File: src/rtl/spike_pkg.sv
// -----------------------------------------------------------------------------
// spike_pkg
// Shared definitions for the spike-rate decoder: controller state encoding and
// default sizing constants. Imported by spike_rate_decoder.
// -----------------------------------------------------------------------------
package spike_pkg;

  // Controller states: IDLE holds the window logic cleared, COUNT accumulates.
  typedef enum logic {
    ST_IDLE  = 1'b0,
    ST_COUNT = 1'b1
  } state_e;

  localparam int DEF_WINDOW_LOG2 = 8;
  localparam int DEF_COUNT_W     = 8;
  localparam int DEF_ISI_W       = 8;

endpackage

File: src/rtl/spike_rate_decoder_rate_out_buf.sv
// -----------------------------------------------------------------------------
// rate_out_buf
// Single-entry valid/ready holding register for completed window results.
// A new result is accepted when the buffer is empty or is being taken in the
// same cycle; otherwise it is dropped and the sticky overrun flag is raised.
//
// Ports:
//   clk, rst        clock, asynchronous active-high reset
//   load_i          a new result is presented this cycle
//   data_i, sat_i   result count and saturation flag
//   ready_i         consumer accepts the held result
//   overrun_clr_i   clears the sticky overrun flag (a drop wins over clear)
//   data_o, sat_o   held result (kept after it is taken)
//   valid_o         held result has not been taken yet
//   overrun_o       sticky: at least one result was dropped
// -----------------------------------------------------------------------------
module rate_out_buf #(
  parameter int DATA_W = 8
) (
  input  logic              clk,
  input  logic              rst,
  input  logic              load_i,
  input  logic [DATA_W-1:0] data_i,
  input  logic              sat_i,
  input  logic              ready_i,
  input  logic              overrun_clr_i,
  output logic [DATA_W-1:0] data_o,
  output logic              sat_o,
  output logic              valid_o,
  output logic              overrun_o
);

  logic [DATA_W-1:0] data_q, data_d;
  logic              sat_q, sat_d;
  logic              valid_q, valid_d;
  logic              overrun_q, overrun_d;
  logic              take_s;
  logic              accept_s;
  logic              drop_s;

  assign take_s   = valid_q & ready_i;
  assign accept_s = load_i & (~valid_q | take_s);
  assign drop_s   = load_i & valid_q & ~ready_i;

  // Next-state for the holding register, valid flag and sticky overrun.
  always_comb begin
    data_d    = data_q;
    sat_d     = sat_q;
    valid_d   = valid_q;
    overrun_d = overrun_q;
    if (accept_s) begin
      data_d  = data_i;
      sat_d   = sat_i;
      valid_d = 1'b1;
    end else if (take_s) begin
      valid_d = 1'b0;
    end else begin
      valid_d = valid_q;
    end
    // Setting has priority so a drop coinciding with a clear is never lost.
    if (drop_s) begin
      overrun_d = 1'b1;
    end else if (overrun_clr_i) begin
      overrun_d = 1'b0;
    end else begin
      overrun_d = overrun_q;
    end
  end

  // Buffer state registers.
  always_ff @(posedge clk or posedge rst) begin
    if (rst) begin
      data_q    <= {DATA_W{1'b0}};
      sat_q     <= 1'b0;
      valid_q   <= 1'b0;
      overrun_q <= 1'b0;
    end else begin
      data_q    <= data_d;
      sat_q     <= sat_d;
      valid_q   <= valid_d;
      overrun_q <= overrun_d;
    end
  end

  assign data_o    = data_q;
  assign sat_o     = sat_q;
  assign valid_o   = valid_q;
  assign overrun_o = overrun_q;

endmodule

File: src/rtl/spike_rate_decoder.sv
// -----------------------------------------------------------------------------
// spike_rate_decoder
// Decodes a 1-bit spike stream into a firing rate: spikes are counted over a
// window of 2**WINDOW_LOG2 cycles and each window's count is offered through a
// single-entry valid/ready buffer (rate_out_buf).
//
// Optional feature: define SPIKE_ISI_EN to add the inter-spike-interval
// measurement and the isi_out port (and the ISI_W parameter).
//
// Ports:
//   clk, rst      clock, asynchronous active-high reset
//   en            enable; low returns to idle and discards the partial window
//   spike         one spike per high cycle
//   rate_out      spike count of the last completed window (saturating)
//   rate_sat      count saturated during that window
//   rate_valid    rate_out/rate_sat hold an untaken result
//   rate_ready    consumer accepts the result
//   overrun       sticky: a window result was dropped
//   overrun_clr   clears overrun
//   isi_out       last inter-spike interval in cycles (SPIKE_ISI_EN only)
// -----------------------------------------------------------------------------
module spike_rate_decoder
  import spike_pkg::*;
#(
  parameter int WINDOW_LOG2 = DEF_WINDOW_LOG2,
  parameter int COUNT_W     = DEF_COUNT_W
`ifdef SPIKE_ISI_EN
  ,
  parameter int ISI_W       = DEF_ISI_W
`endif
) (
  input  logic               clk,
  input  logic               rst,
  input  logic               en,
  input  logic               spike,
  output logic [COUNT_W-1:0] rate_out,
  output logic               rate_sat,
  output logic               rate_valid,
  input  logic               rate_ready,
  output logic               overrun,
  input  logic               overrun_clr
`ifdef SPIKE_ISI_EN
  ,
  output logic [ISI_W-1:0]   isi_out
`endif
);

  localparam logic [WINDOW_LOG2-1:0] WIN_MAX  = {WINDOW_LOG2{1'b1}};
  localparam logic [WINDOW_LOG2-1:0] WIN_ZERO = {WINDOW_LOG2{1'b0}};
  localparam logic [COUNT_W-1:0]     CNT_MAX  = {COUNT_W{1'b1}};
  localparam logic [COUNT_W-1:0]     CNT_ZERO = {COUNT_W{1'b0}};

  state_e                 state_q, state_d;
  logic [WINDOW_LOG2-1:0] win_q, win_d;
  logic [COUNT_W-1:0]     cnt_q, cnt_d;
  logic                   sat_q, sat_d;
  logic [COUNT_W-1:0]     cnt_inc_s;
  logic                   sat_inc_s;
  logic                   win_end_s;

  // The count including this cycle's spike; a spike arriving at full scale
  // is lost and flags the window as saturated.
  assign cnt_inc_s = (spike && (cnt_q != CNT_MAX)) ? (cnt_q + COUNT_W'(1)) : cnt_q;
  assign sat_inc_s = sat_q | (spike & (cnt_q == CNT_MAX));

  // Controller next-state: window counter, spike count and saturation flag.
  always_comb begin
    state_d   = state_q;
    win_d     = win_q;
    cnt_d     = cnt_q;
    sat_d     = sat_q;
    win_end_s = 1'b0;
    case (state_q)
      ST_IDLE: begin
        win_d = WIN_ZERO;
        cnt_d = CNT_ZERO;
        sat_d = 1'b0;
        if (en) begin
          state_d = ST_COUNT;
        end else begin
          state_d = ST_IDLE;
        end
      end
      ST_COUNT: begin
        if (!en) begin
          // Partial window is discarded; the next enable starts afresh.
          state_d = ST_IDLE;
          win_d   = WIN_ZERO;
          cnt_d   = CNT_ZERO;
          sat_d   = 1'b0;
        end else begin
          state_d = ST_COUNT;
          win_d   = win_q + WINDOW_LOG2'(1);
          if (win_q == WIN_MAX) begin
            // Result (cnt_inc_s) leaves now; the next window starts from zero.
            win_end_s = 1'b1;
            cnt_d     = CNT_ZERO;
            sat_d     = 1'b0;
          end else begin
            cnt_d = cnt_inc_s;
            sat_d = sat_inc_s;
          end
        end
      end
      default: begin
        state_d = ST_IDLE;
        win_d   = WIN_ZERO;
        cnt_d   = CNT_ZERO;
        sat_d   = 1'b0;
      end
    endcase
  end

  // Controller state registers.
  always_ff @(posedge clk or posedge rst) begin
    if (rst) begin
      state_q <= ST_IDLE;
      win_q   <= WIN_ZERO;
      cnt_q   <= CNT_ZERO;
      sat_q   <= 1'b0;
    end else begin
      state_q <= state_d;
      win_q   <= win_d;
      cnt_q   <= cnt_d;
      sat_q   <= sat_d;
    end
  end

  rate_out_buf #(
    .DATA_W(COUNT_W)
  ) u_rate_out_buf (
    .clk          (clk),
    .rst          (rst),
    .load_i       (win_end_s),
    .data_i       (cnt_inc_s),
    .sat_i        (sat_inc_s),
    .ready_i      (rate_ready),
    .overrun_clr_i(overrun_clr),
    .data_o       (rate_out),
    .sat_o        (rate_sat),
    .valid_o      (rate_valid),
    .overrun_o    (overrun)
  );

`ifdef SPIKE_ISI_EN
  localparam logic [ISI_W-1:0] ISI_MAX  = {ISI_W{1'b1}};
  localparam logic [ISI_W-1:0] ISI_ZERO = {ISI_W{1'b0}};

  logic [ISI_W-1:0] isi_cnt_q, isi_cnt_d;
  logic [ISI_W-1:0] isi_q, isi_d;
  logic [ISI_W-1:0] isi_inc_s;

  assign isi_inc_s = (isi_cnt_q == ISI_MAX) ? ISI_MAX : (isi_cnt_q + ISI_W'(1));

  // Interval counter: the reported interval includes the spike cycle itself.
  always_comb begin
    isi_cnt_d = isi_cnt_q;
    isi_d     = isi_q;
    if ((state_q == ST_COUNT) && en) begin
      if (spike) begin
        isi_d     = isi_inc_s;
        isi_cnt_d = ISI_ZERO;
      end else begin
        isi_cnt_d = isi_inc_s;
      end
    end else begin
      isi_cnt_d = ISI_ZERO;
    end
  end

  // Interval counter and result registers.
  always_ff @(posedge clk or posedge rst) begin
    if (rst) begin
      isi_cnt_q <= ISI_ZERO;
      isi_q     <= ISI_ZERO;
    end else begin
      isi_cnt_q <= isi_cnt_d;
      isi_q     <= isi_d;
    end
  end

  assign isi_out = isi_q;
`endif

endmodule
File: config.mk
export PLATFORM = asap7
export DESIGN_NAME = spike_rate_decoder
export DESIGN_NICKNAME = d
export VERILOG_FILES = /design/src/rtl/spike_pkg.sv /design/src/rtl/spike_rate_decoder_rate_out_buf.sv /design/src/rtl/spike_rate_decoder.sv
export SDC_FILE = /design/constraint.sdc
export NUM_CORES = 1
export LEC_CHECK = 0
export BUFFER_PORTS_ARGS = -buffer_cell BUFx2_ASAP7_75t_R
export CORE_MARGIN = 1
export CORE_UTILIZATION = 32
export CORNER = BC
export CTS_CLUSTER_SIZE = 28
export DETAILED_ROUTE_END_ITERATION = 10
export SETUP_SLACK_MARGIN = 30.0
export SYNTH_ARGS = -nofsm -noshare
export SYNTH_HDL_FRONTEND = slang
export SYNTH_SLANG_ARGS = --single-unit
File: constraint.sdc
# times in ps, capacitances in fF
create_clock -name clk -period 291 [get_ports clk]
set_clock_uncertainty 5 [all_clocks]
set_input_delay 0 -clock clk [delete_from_list [all_inputs] [get_ports clk]]
set_output_delay 0 -clock clk [all_outputs]
set_load 2 [all_outputs]
* After elaboration in Yosys (flattened, before gate mapping)
Index checks and enable logic that the tools add are counted.
W data, S select, Z words.
** Operators by class
- Multiplexer cells :: 17
- Add/sub/neg operators :: 2
- Equal/unequal tests :: 3
- Reduce and logical (&&, ||, !) cells :: 3
- Bitwise logic cells :: 10
** Operators with widths (number)
- $mux W8 :: 4
- $pmux W8 S2 :: 2
- $add A8 B1 Y8 const B :: 2
- $eq A8 B8 Y1 const B :: 2
- $mux W1 :: 10
- $ne A8 B8 Y1 const B :: 1
- $and A1 B1 Y1 :: 5
- $reduce_bool A2 Y1 :: 2
- $not A1 Y1 :: 3
- $or A1 B1 Y1 :: 2
- $pmux W1 S2 :: 1
- $logic_and A1 B1 Y1 :: 1
** Storage, ports and cells
- Logic and storage cells :: 43
- Bits in registers :: 29
- Output and inout port bits :: 11

* Longest topological paths before layout
Gate-level depths: netlist (run 1).
- Depth after elaboration :: 7
- Gate-level depth with buffers :: 6
- Gate-level depth less buffers :: 4

* By module
Synthesis (run 1) repeated with hierarchy kept, for this count alone.
** Unflattened totals
- Cell total of the unflattened synthesis :: 148
- Area total of the unflattened synthesis :: 21.972 um^2
** By module, submodules not included
- spike_rate_decoder :: seq. area each 6.823 um^2, cells each 100, area each 14.857 um^2, instances 1
- rate_out_buf :: seq. area each 4.170 um^2, cells each 48, area each 7.115 um^2, instances 1

* Worst setup path before layout (run 1)
OpenSTA, ideal clock, no wires.
- Path type :: register to register
- From :: register win_q[0]
- To :: register u_rate_out_buf.sat_q, in the netlist u_rate_out_buf.sat_o
- Path buffers :: 2
- Cell stages (with the launch flop) :: 7
- Library setup time :: 14.6 ps
- Data required time :: 271.4 ps
- Data arrival time :: 187.6 ps
- Path slack :: 83.8 ps
- Period minus slack after synthesis :: 207.2 ps
- Cell sequence :: DFFASRHQNx1 > OR5x2 > OR5x1 > BUFx6f > BUFx12f > NAND2x2 > OA21x2
** Between the ends
- Word-level cells in the longest chain between the ends :: 5
** Ends and longest elaborated chain
- start, declared :: RTL line spike_rate_decoder.sv:54 : logic [WINDOW_LOG2-1:0] win_q, win_d;
- start signal, assigned :: RTL line spike_rate_decoder.sv:123 : win_q <= win_d;
- $eq A8 B8 Y1 :: RTL line spike_rate_decoder.sv:94 : if (win_q == WIN_MAX) begin
- $mux W1 :: RTL line spike_rate_decoder.sv:94
- $mux W1 :: RTL line spike_rate_decoder.sv:85 : if (!en) begin
- $mux W1 :: RTL line spike_rate_decoder.sv:73 : case (state_q)
- $and A1 B1 Y1 :: RTL line spike_rate_decoder_rate_out_buf.sv:42 : assign accept_s = load_i & (~valid_q | take_s);
- end signal, assigned :: RTL line spike_rate_decoder_rate_out_buf.sv:79 : sat_q <= sat_d;
- end, declared :: RTL line spike_rate_decoder_rate_out_buf.sv:34 : logic sat_q, sat_d;
Every way passes these cells.
A chain may end at the register's enable or synchronous reset.

* Final worst setup path (run 1)
- From :: register win_q[0]
- To :: register u_rate_out_buf.data_q[3], in the netlist u_rate_out_buf.data_o[3]
** Between the ends
- Word-level cells in the longest chain between the ends :: 5
** Ends and longest elaborated chain
- $eq A8 B8 Y1 :: RTL line spike_rate_decoder.sv:94
- $mux W1 :: RTL line spike_rate_decoder.sv:94
- $mux W1 :: RTL line spike_rate_decoder.sv:85
- $mux W1 :: RTL line spike_rate_decoder.sv:73
- $and A1 B1 Y1 :: RTL line spike_rate_decoder_rate_out_buf.sv:42
- end signal, assigned :: RTL line spike_rate_decoder_rate_out_buf.sv:73 : data_q <= {DATA_W{1'b0}};
- end signal, assigned :: RTL line spike_rate_decoder_rate_out_buf.sv:78 : data_q <= data_d;
- end, declared :: RTL line spike_rate_decoder_rate_out_buf.sv:33 : logic [DATA_W-1:0] data_q, data_d;
Every way passes these cells.

==> results of run 1 <==
[kinds of logic after synthesis]
logic type	Yosys count	share of synthesized area (%)
xor+xnor	3	2.22
flops	29	50.8
other cells	1	0.202
simple gates	47	21.1
compound gates	31	19.0
buf+inv	25	6.67
[worst paths after layout]
| path | depth (start not counted) | to | from |
|---|---|---|---|
| worst max-delay path | 5 | u_rate_out_buf.data_o[3] | win_q[0] |
| worst min-delay path | 2 | win_q[3] | rst |
| worst max register to register | 5 | u_rate_out_buf.data_o[3] | win_q[0] |
| worst min register to register | 2 | u_rate_out_buf.data_o[1] | u_rate_out_buf.data_o[1] |
| max in group asynchronous | 2 | u_rate_out_buf.data_o[1] | rst |
| min in group clk | 5 | u_rate_out_buf.valid_o | rate_ready |
[state kept, by name (all words and copies together) (netlist names)]
register	cells
win_q	8
sat_q	1
u_rate_out_buf.data_o	8
state_q	1
cnt_q	8
u_rate_out_buf.overrun_o	1
u_rate_out_buf.valid_o	1
u_rate_out_buf.sat_o	1
[cell usage in the layout, fill, tap and decap left out, types with 2 or more instances in the layout]
| cell type | n |
|---|---|
| BUFx2 | 34 |
| DFFASRHQNx1 | 29 |
| TIEHIx1 | 29 |
| INVx1 | 22 |
| AND3x1 | 10 |
| AOI211x1 | 8 |
| AO21x1 | 8 |
| NAND2x1 | 6 |
| OR3x1 | 5 |
| NOR2x1 | 4 |
| AND2x2 | 4 |
| OR2x2 | 4 |
| OA21x2 | 4 |
| OR4x1 | 3 |
| OA31x2 | 3 |
| XOR2x2 | 3 |
| AOI21x1 | 3 |
| OAI21x1 | 3 |
| NAND2x2 | 2 |
| OR2x4 | 2 |
| AND4x1 | 2 |
[worst reg2reg max path: cells and delay by family, from the launching register on]
kind / cells / stage delay (ps)
AND/OR/NAND/NOR: 2 / 82
flip-flops: 1 / 56
AO/OA/AOI/OAI: 2 / 35
buffers and inverters: 1 / 28
[layer usage]
layer | vias to the layer above | GRT usage (%) | share of wire (%)
M2 | 771 | 10.1 | 42
M4 | 14 | 2.32 | 8.3
M7 | - | 0 | 0
M1 | 553 | - | -
M3 | 49 | 7.79 | 46
M5 | 0 | 1.38 | 3.0
M6 | 0 | 0 | 0
[power breakdown]
part / switching [mW] / internal (mW) / leakage [nW]
logic: 0.0159 / 0.0103 / 7.67
clock network: 0.0488 / 0.0428 / 0.413
registers: 0.00228 / 0.0956 / 3.05
[per-stage QoR]
step                setup WS [ps]  utilization, %  std cells
global route                 68.8            40.7        257
CTS                          74.7            40.7        257
detailed placement           77.3            38.5        238
global placement             80.4            38.5        238
finish                       72.8            40.7        257
floorplan                    83.8               -        164
[repair_timing]
action | CTS | global route
hold buffers | 12 | 0
endpoints found under the setup margin | 0 | 0
endpoints found under the hold margin | 16 | 0
gates resized for setup | 0 | 0
[layout make-up]
cell class | count | area share, %
multi-input combinational | 81 | 34.1
tap | 60 | 6.51
sequential | 29 | 40.9
tie | 29 | 4.72
clock buffer | 7 | 2.28
timing repair buffer | 29 | 7.92
inverter | 22 | 3.58
==> flow_summary.yaml, run 1 <==
status:
  status: "finished, final reports clean"
layout:
  n_antenna_cell: 0
  filler_cell_count: 333
  multiInputGateArea_um2: 9.17
  fin_area_um2: 26.9
  seq_area_um2: 11.0
  syn2layout_area_growth_pct: 24.2
  drive_gt1_share_pct: 31.0
  nets: 203
worst_setup_path:
  critPathMaxFanout: 18
  required_ps: 309
  r2r_slack_ps: 73
  end_kind: "register"
  crit_path_top_delay_cell: "DFFASRHQNx1"
  critPathTopFamily: "simple AND/OR/NAND/NOR gates"
  path_cells: "OR5x2 -> OR5x1 -> BUFx3 -> AOI211x1 -> AO21x1"
  cp.arrival_ps: 237
  criticalPathCategory: "reg -> reg"
  worstSetupStartpointType: "register"
  crit_buf_inv: 1
  max_stage_delay_ps: 56
yosys:
  yosysMostFrequentCell: "DFFASRHQNx1"
  synth_top_flop_cell: "DFFASRHQNx1"
  yosysWarnings: 1
  yosys.cell_types.count: 30
  synth_top_cell_by_area: "DFFASRHQNx1"
  netlist_instances: 136
  avgSynthCellArea_um2: 0.159
  synthTopCellsByArea: "DFFASRHQNx1 51%, AOI211x1 6.5%, INVx1 4.4%"
  yosys.area.top_type_share_pct: 50.8
  synth_seq_cells: 29
  synth_top_cells_by_count: "29 x DFFASRHQNx1, 22 x INVx1, 10 x AND3x1, 8 x AO21x1, 8 x AOI211x1"
  postSynth.asyncResetShare_pct: 100
  synth_seq_area_share_pct: 50.8
  synth_area_um2: 21.7
detailed_routing:
  wirelength_um: 338
  drc: 0
  viasPerCell: 5.40
  wl_per_cell_um: 1.32
  wl_m2_um: 142
  vias: 1387
  ant_nets: 0
  drt_first_pass_iters: 4
  wl_m3_um: 157
  m4_length_um: 28
  first_iter_violations: 43
flow_run:
  cap_violations: 0
place:
  dp_hpwl_um: 240
  gp_congestion: 0.556
  io_buffers: 16
  place_area_um2: 25.4
pwr:
  vdd_drop_max_mv: 2.03
  powerDensity_nw_per_um2: 8020
  totalPowerFinal_uw: 216
  leakagePower_nw: 11.1
sta:
  setup_violations: 0
  post-route-period-util_pct: 75.0
  hold_ws_ps: 0.746
  finalMaxSlewViolations: 0
  rsz0062_at_grt: "no"
  finalHoldViolCount: 0
  fmaxAchievable_ghz: 4.58
  tns_ps: 0
  slew_headroom_pct: 45.2
  worst-slew-pin-transition_ps: 176
  fin_crit_ps: 218
global_routing:
  grt_pass1_vias: 1287
  grt_max_degree: 30
  grt_overflow_total: 0
  grt_pass1_wl_um: 561
  track_usage_pct: 4.37
cts:
  clkTransAtPathRegs_ps: 19
  clkSinkCount: 29
  cts_buffers: 5
  cts_tree: "done"
  htree_levels: 2
  clk_path_buf_depth: 2
  insertion_delay_ps: 36
  postCtsSetupBuffers: 0
  cts_root_buf: "BUFx2"
floorplan:
  rows: 30
  core_um2: 66.0
  initial_core_util_pct: 32.8
  die-area_um2: 105
  ios: 17
  fp.dieH_um: 10.2
  fp.dieW_um: 10.2
worst_hold_path:
  min_path_type: "in -> async"
No activity file was read; power rests on OpenSTA's default activity.
==> run 2, diff against run 1 <==
==> constraint.sdc (replaced) <==
# times in ps, capacitances in fF
create_clock -name clk -period 180 [get_ports clk]
set_clock_uncertainty 5 [all_clocks]
set_input_delay 0 -clock clk [delete_from_list [all_inputs] [get_ports clk]]
set_output_delay 0 -clock clk [all_outputs]
set_load 2 [all_outputs]
==> flow_summary.yaml, run 2 (synthesized netlist as in run 1, its figures left out) <==
sta:
  rsz0062_at_grt: "yes"
  fmaxAchievable_ghz: 5.27
  slew_headroom_pct: 79.7
  worst-slew-pin-transition_ps: 64.9
  finalMaxSlewViolations: 0
  post-route-period-util_pct: 105
  setup_violations: 10
  finalHoldViolCount: 0
  tns_ps: -79.3
  setup_slack_ps: -9.87
  fin_crit_ps: 190
layout:
  final_cell_mix: "35 x BUFx2, 29 x DFFASRHQNx1, 29 x TIEHIx1"
  fin_area_um2: 30.3
  instances_no_fill: 286
  syn2layout_area_growth_pct: 39.9
  n_antenna_cell: 0
  layout_commonest_cell: "BUFx2"
  drive_gt1_share_pct: 42.5
  nets: 231
place:
  io_buffers: 16
  place_inst: 248
  dp_hpwl_um: 264
  place_area_um2: 26.6
  gp_congestion: 0.560
  dp_slack_ps: -4.76
floorplan:
  die-area_um2: 105
  fp.dieW_um: 10.2
  fp.dieH_um: 10.2
  ios: 17
  core_um2: 66.0
  initial_core_util_pct: 32.8
  rows: 30
worst_setup_path:
  end_kind: "register"
  critPathTopFamily: "simple AND/OR/NAND/NOR gates"
  critPathMaxFanout: 8
  path_cells: "OR5x2 -> OR5x1 -> BUFx6f -> NAND2x2 -> OA21x2"
  crit_buf_inv: 1
  worstSetupStartpointType: "register"
  criticalPathCategory: "reg -> reg"
  cp.arrival_ps: 208
  required_ps: 198
  crit_path_top_delay_cell: "DFFASRHQNx1"
  max_stage_delay_ps: 45
flow_run:
  cap_violations: 0
detailed_routing:
  wl_per_cell_um: 1.41
  viasPerCell: 5.29
  wirelength_um: 403
  vias: 1512
  first_iter_violations: 18
  drc: 0
  drt_first_pass_iters: 4
  ant_nets: 0
cts:
  clk_path_buf_depth: 2
  htree_levels: 2
  cts_tree: "done"
  cts_buffers: 5
  clkTransAtPathRegs_ps: 22
  insertion_delay_ps: 37
  cts_root_buf: "BUFx2"
  clkSinkCount: 29
global_routing:
  grt_pass1_vias: 1487
  grt_overflow_total: 0
  grt_pass1_wl_um: 673
  track_usage_pct: 5.25
  grt_max_degree: 30
status:
  violations: "negative setup slack"
  status: "complete, but fails checks"
worst_hold_path:
  min_path_type: "in -> reg"
pwr:
  powerDensity_nw_per_um2: 13600
  vdd_drop_max_mv: 2.70
  leakagePower_nw: 16.3
==> run 2: tightest hold or removal path: cells and delay by family <==
family	cells	cell delay, ps
buffers and inverters	2	26
AOI/OAI and AO/OA	2	32
==> run 2: timing repair <==
action	CTS	global route
hold buffers	13	0
hold endpoints to repair	45	0
pin swaps	8	6
setup buffers	15	1
setup endpoints to repair	24	24
gates cloned	1	0
gates resized for setup	5	3
==> run 2: worst paths after layout <==
kind	from	to	slack, ps	cells past startpoint
setup / recovery	win_q[3]	u_rate_out_buf.data_o[7]	-10	5
hold / removal	spike	cnt_q[1]	3	4
setup reg to reg	win_q[3]	u_rate_out_buf.data_o[7]	-10	5
hold reg to reg	u_rate_out_buf.data_o[0]	u_rate_out_buf.data_o[0]	43	2
max in group asynchronous	rst	u_rate_out_buf.valid_o	149	5
min in group asynchronous	rst	win_q[1]	3	5
==> run 2: report_power, final <==
group | switching, mW | internal (mW)
Combinational | 0.0284 | 0.0211
Clock | 0.0855 | 0.119
Sequential | 0.00302 | 0.154
==> run 2: through the flow <==
| stage | util (%) | hold slack (ps) | total power, mW |
|---|---|---|---|
| 2_1_floorplan | - | -15.0 | 0.190 |
| 3_3_place_gp | 40.2 | 0.0745 | 0.203 |
| 3_5_place_dp | 40.2 | 0.237 | 0.203 |
| 4_1_cts | 45.6 | 1.64 | 0.414 |
| 5_1_grt | 45.8 | 2.91 | 0.425 |
| 6_report | 45.8 | 3.16 | 0.411 |
==> run 2: metal layers <==
layer	wire, um	GRT usage [%]
M7	0	0
M6	0	0
M5	11	1.54
M4	22	1.80
M3	204	10.8
M2	164	11.5
==> run 2: final cells by class <==
cell class / instances / area [um2]
Timing Repair Buffer: 57 / 4.68
Fill cell: 341 / 35.8
Multi-Input combinational cell: 81 / 9.70
Inverter: 22 / 0.991
Tap cell: 60 / 1.75
Sequential cell: 29 / 11.0
Tie cell: 29 / 1.27
Clock buffer: 8 / 0.904
==> run 3, diff against run 2 <==
==> constraint.sdc (replaced) <==
# times in ps, capacitances in fF
create_clock -name clk -period 230 [get_ports clk]
set_clock_uncertainty 5 [all_clocks]
set_input_delay 0 -clock clk [delete_from_list [all_inputs] [get_ports clk]]
set_output_delay 0 -clock clk [all_outputs]
set_load 2 [all_outputs]
==> flow_summary.yaml, run 3 (synthesized netlist as in run 1, its figures left out) <==
detailed_routing:
  drt_first_pass_iters: 2
  drc: 0
  first_iter_violations: 35
  vias: 1429
  wl_per_cell_um: 1.33
  wirelength_um: 350
  viasPerCell: 5.41
  ant_nets: 0
global_routing:
  grt_pass1_vias: 1365
  track_usage_pct: 4.65
  grt_pass1_wl_um: 596
  grt_overflow_total: 0
  grt_max_degree: 30
floorplan:
  initial_core_util_pct: 32.8
  ios: 17
  die-area_um2: 105
  core_um2: 66.0
  fp.dieH_um: 10.2
  fp.dieW_um: 10.2
  rows: 30
place:
  gp_congestion: 0.552
  io_buffers: 16
  dp_hpwl_um: 247
  place_area_um2: 25.5
cts:
  cts_tree: "done"
  clkSinkCount: 29
  insertion_delay_ps: 38
  cts_buffers: 5
  cts_root_buf: "BUFx2"
  clk_path_buf_depth: 2
  htree_levels: 2
  clkTransAtPathRegs_ps: 23
worst_setup_path:
  criticalPathCategory: "reg -> reg"
  r2r_start: "win_q[3]"
  critPathMaxFanout: 18
  timing.rr.end: "u_rate_out_buf.data_o[7]"
  worstSetupStartpointType: "register"
  end_kind: "register"
  r2r_slack_ps: 39
  cp.arrival_ps: 210
  required_ps: 249
  r2r_cells: 5
pwr:
  leakagePower_nw: 12.5
  powerDensity_nw_per_um2: 11500
  vdd_drop_max_mv: 2.46
sta:
  slew_headroom_pct: 44.4
  hold_ws_ps: -0.987
  fmaxAchievable_ghz: 5.23
  tns_ps: 0
  finalMaxSlewViolations: 0
  setup_violations: 0
  rsz0062_at_grt: "no"
  finalHoldViolCount: 4
  fin_crit_ps: 191
  worst-slew-pin-transition_ps: 178
  post-route-period-util_pct: 83.1
layout:
  layout_commonest_cell: "BUFx2"
  nets: 209
  drive_gt1_share_pct: 33.3
  final_cell_mix: "33 x BUFx2, 29 x DFFASRHQNx1, 29 x TIEHIx1"
  fin_area_um2: 27.8
  n_antenna_cell: 0
  syn2layout_area_growth_pct: 28.3
worst_hold_path:
  min_path_type: "in -> async"
status:
  violations: "negative hold slack"
  status: "complete, but fails checks"
flow_run:
  cap_violations: 0
## run 3: critical path: stages (launching register included)
cell and delay, ps:
DFFASRHQNx1 46, OR5x2 40, OR5x1 34, BUFx6f 21
NAND2x1 11, OA21x2 16
## run 3: final cells by class
class	instances	area, um2
tap	60	1.75
timing repair buffer	35	2.71
multi-input combinational	81	9.17
clock inverter	1	0.0875
clock buffer	7	0.831
tie	29	1.27
sequential	29	11.0
fill	357	38.3
inverter	22	0.962
## run 3: report_power, final
group | total [mW] | internal (mW) | switching (mW)
Clock | 0.161 | 0.0903 | 0.0712
Sequential | 0.123 | 0.121 | 0.00224
Combinational | 0.0349 | 0.0137 | 0.0211
Total | 0.319 | 0.225 | 0.0945
## run 3: worst max-delay path by stage
stage | start | endpoint | slack (ps) | cells past startpoint
after detailed placement | win_q[0] | u_rate_out_buf.data_o[3] | 26 | 5
after CTS | win_q[3] | u_rate_out_buf.data_o[7] | 31 | 5
after global placement | win_q[0] | u_rate_out_buf.data_o[1] | 30 | 5
after floorplan | win_q[0] | u_rate_out_buf.sat_o | 23 | 6
after global routing | win_q[3] | u_rate_out_buf.data_o[4] | 32 | 5
final | win_q[3] | u_rate_out_buf.data_o[7] | 39 | 5
## run 3: per-layer routing
layer,track usage [%],routed length (um)
M7,0,0
M6,0,0
M5,1.71,12
M4,2.20,25
M3,9.00,170
M2,9.89,142
## run 3: repair_timing
action / 4_1_cts / 5_1_grt
setup buffers: 3 / 2
gates cloned: 0 / 0
gates resized for setup: 1 / 2
hold endpoints to repair: 17 / 0
setup endpoints to repair: 8 / 9
hold buffers: 12 / 0
## run 3: metrics by stage
step	hold slack, ps	std cells	total power, mW	utilization (%)	worst slack, ps
floorplan	-15.0	164	0.149	-	22.8
global placement	0.341	239	0.157	38.6	29.9
detailed placement	0.338	239	0.157	38.6	26.1
CTS	0.784	262	0.323	41.7	30.7
global route	1.30	264	0.330	42.1	32.4
finish	-0.987	264	0.319	42.1	38.8
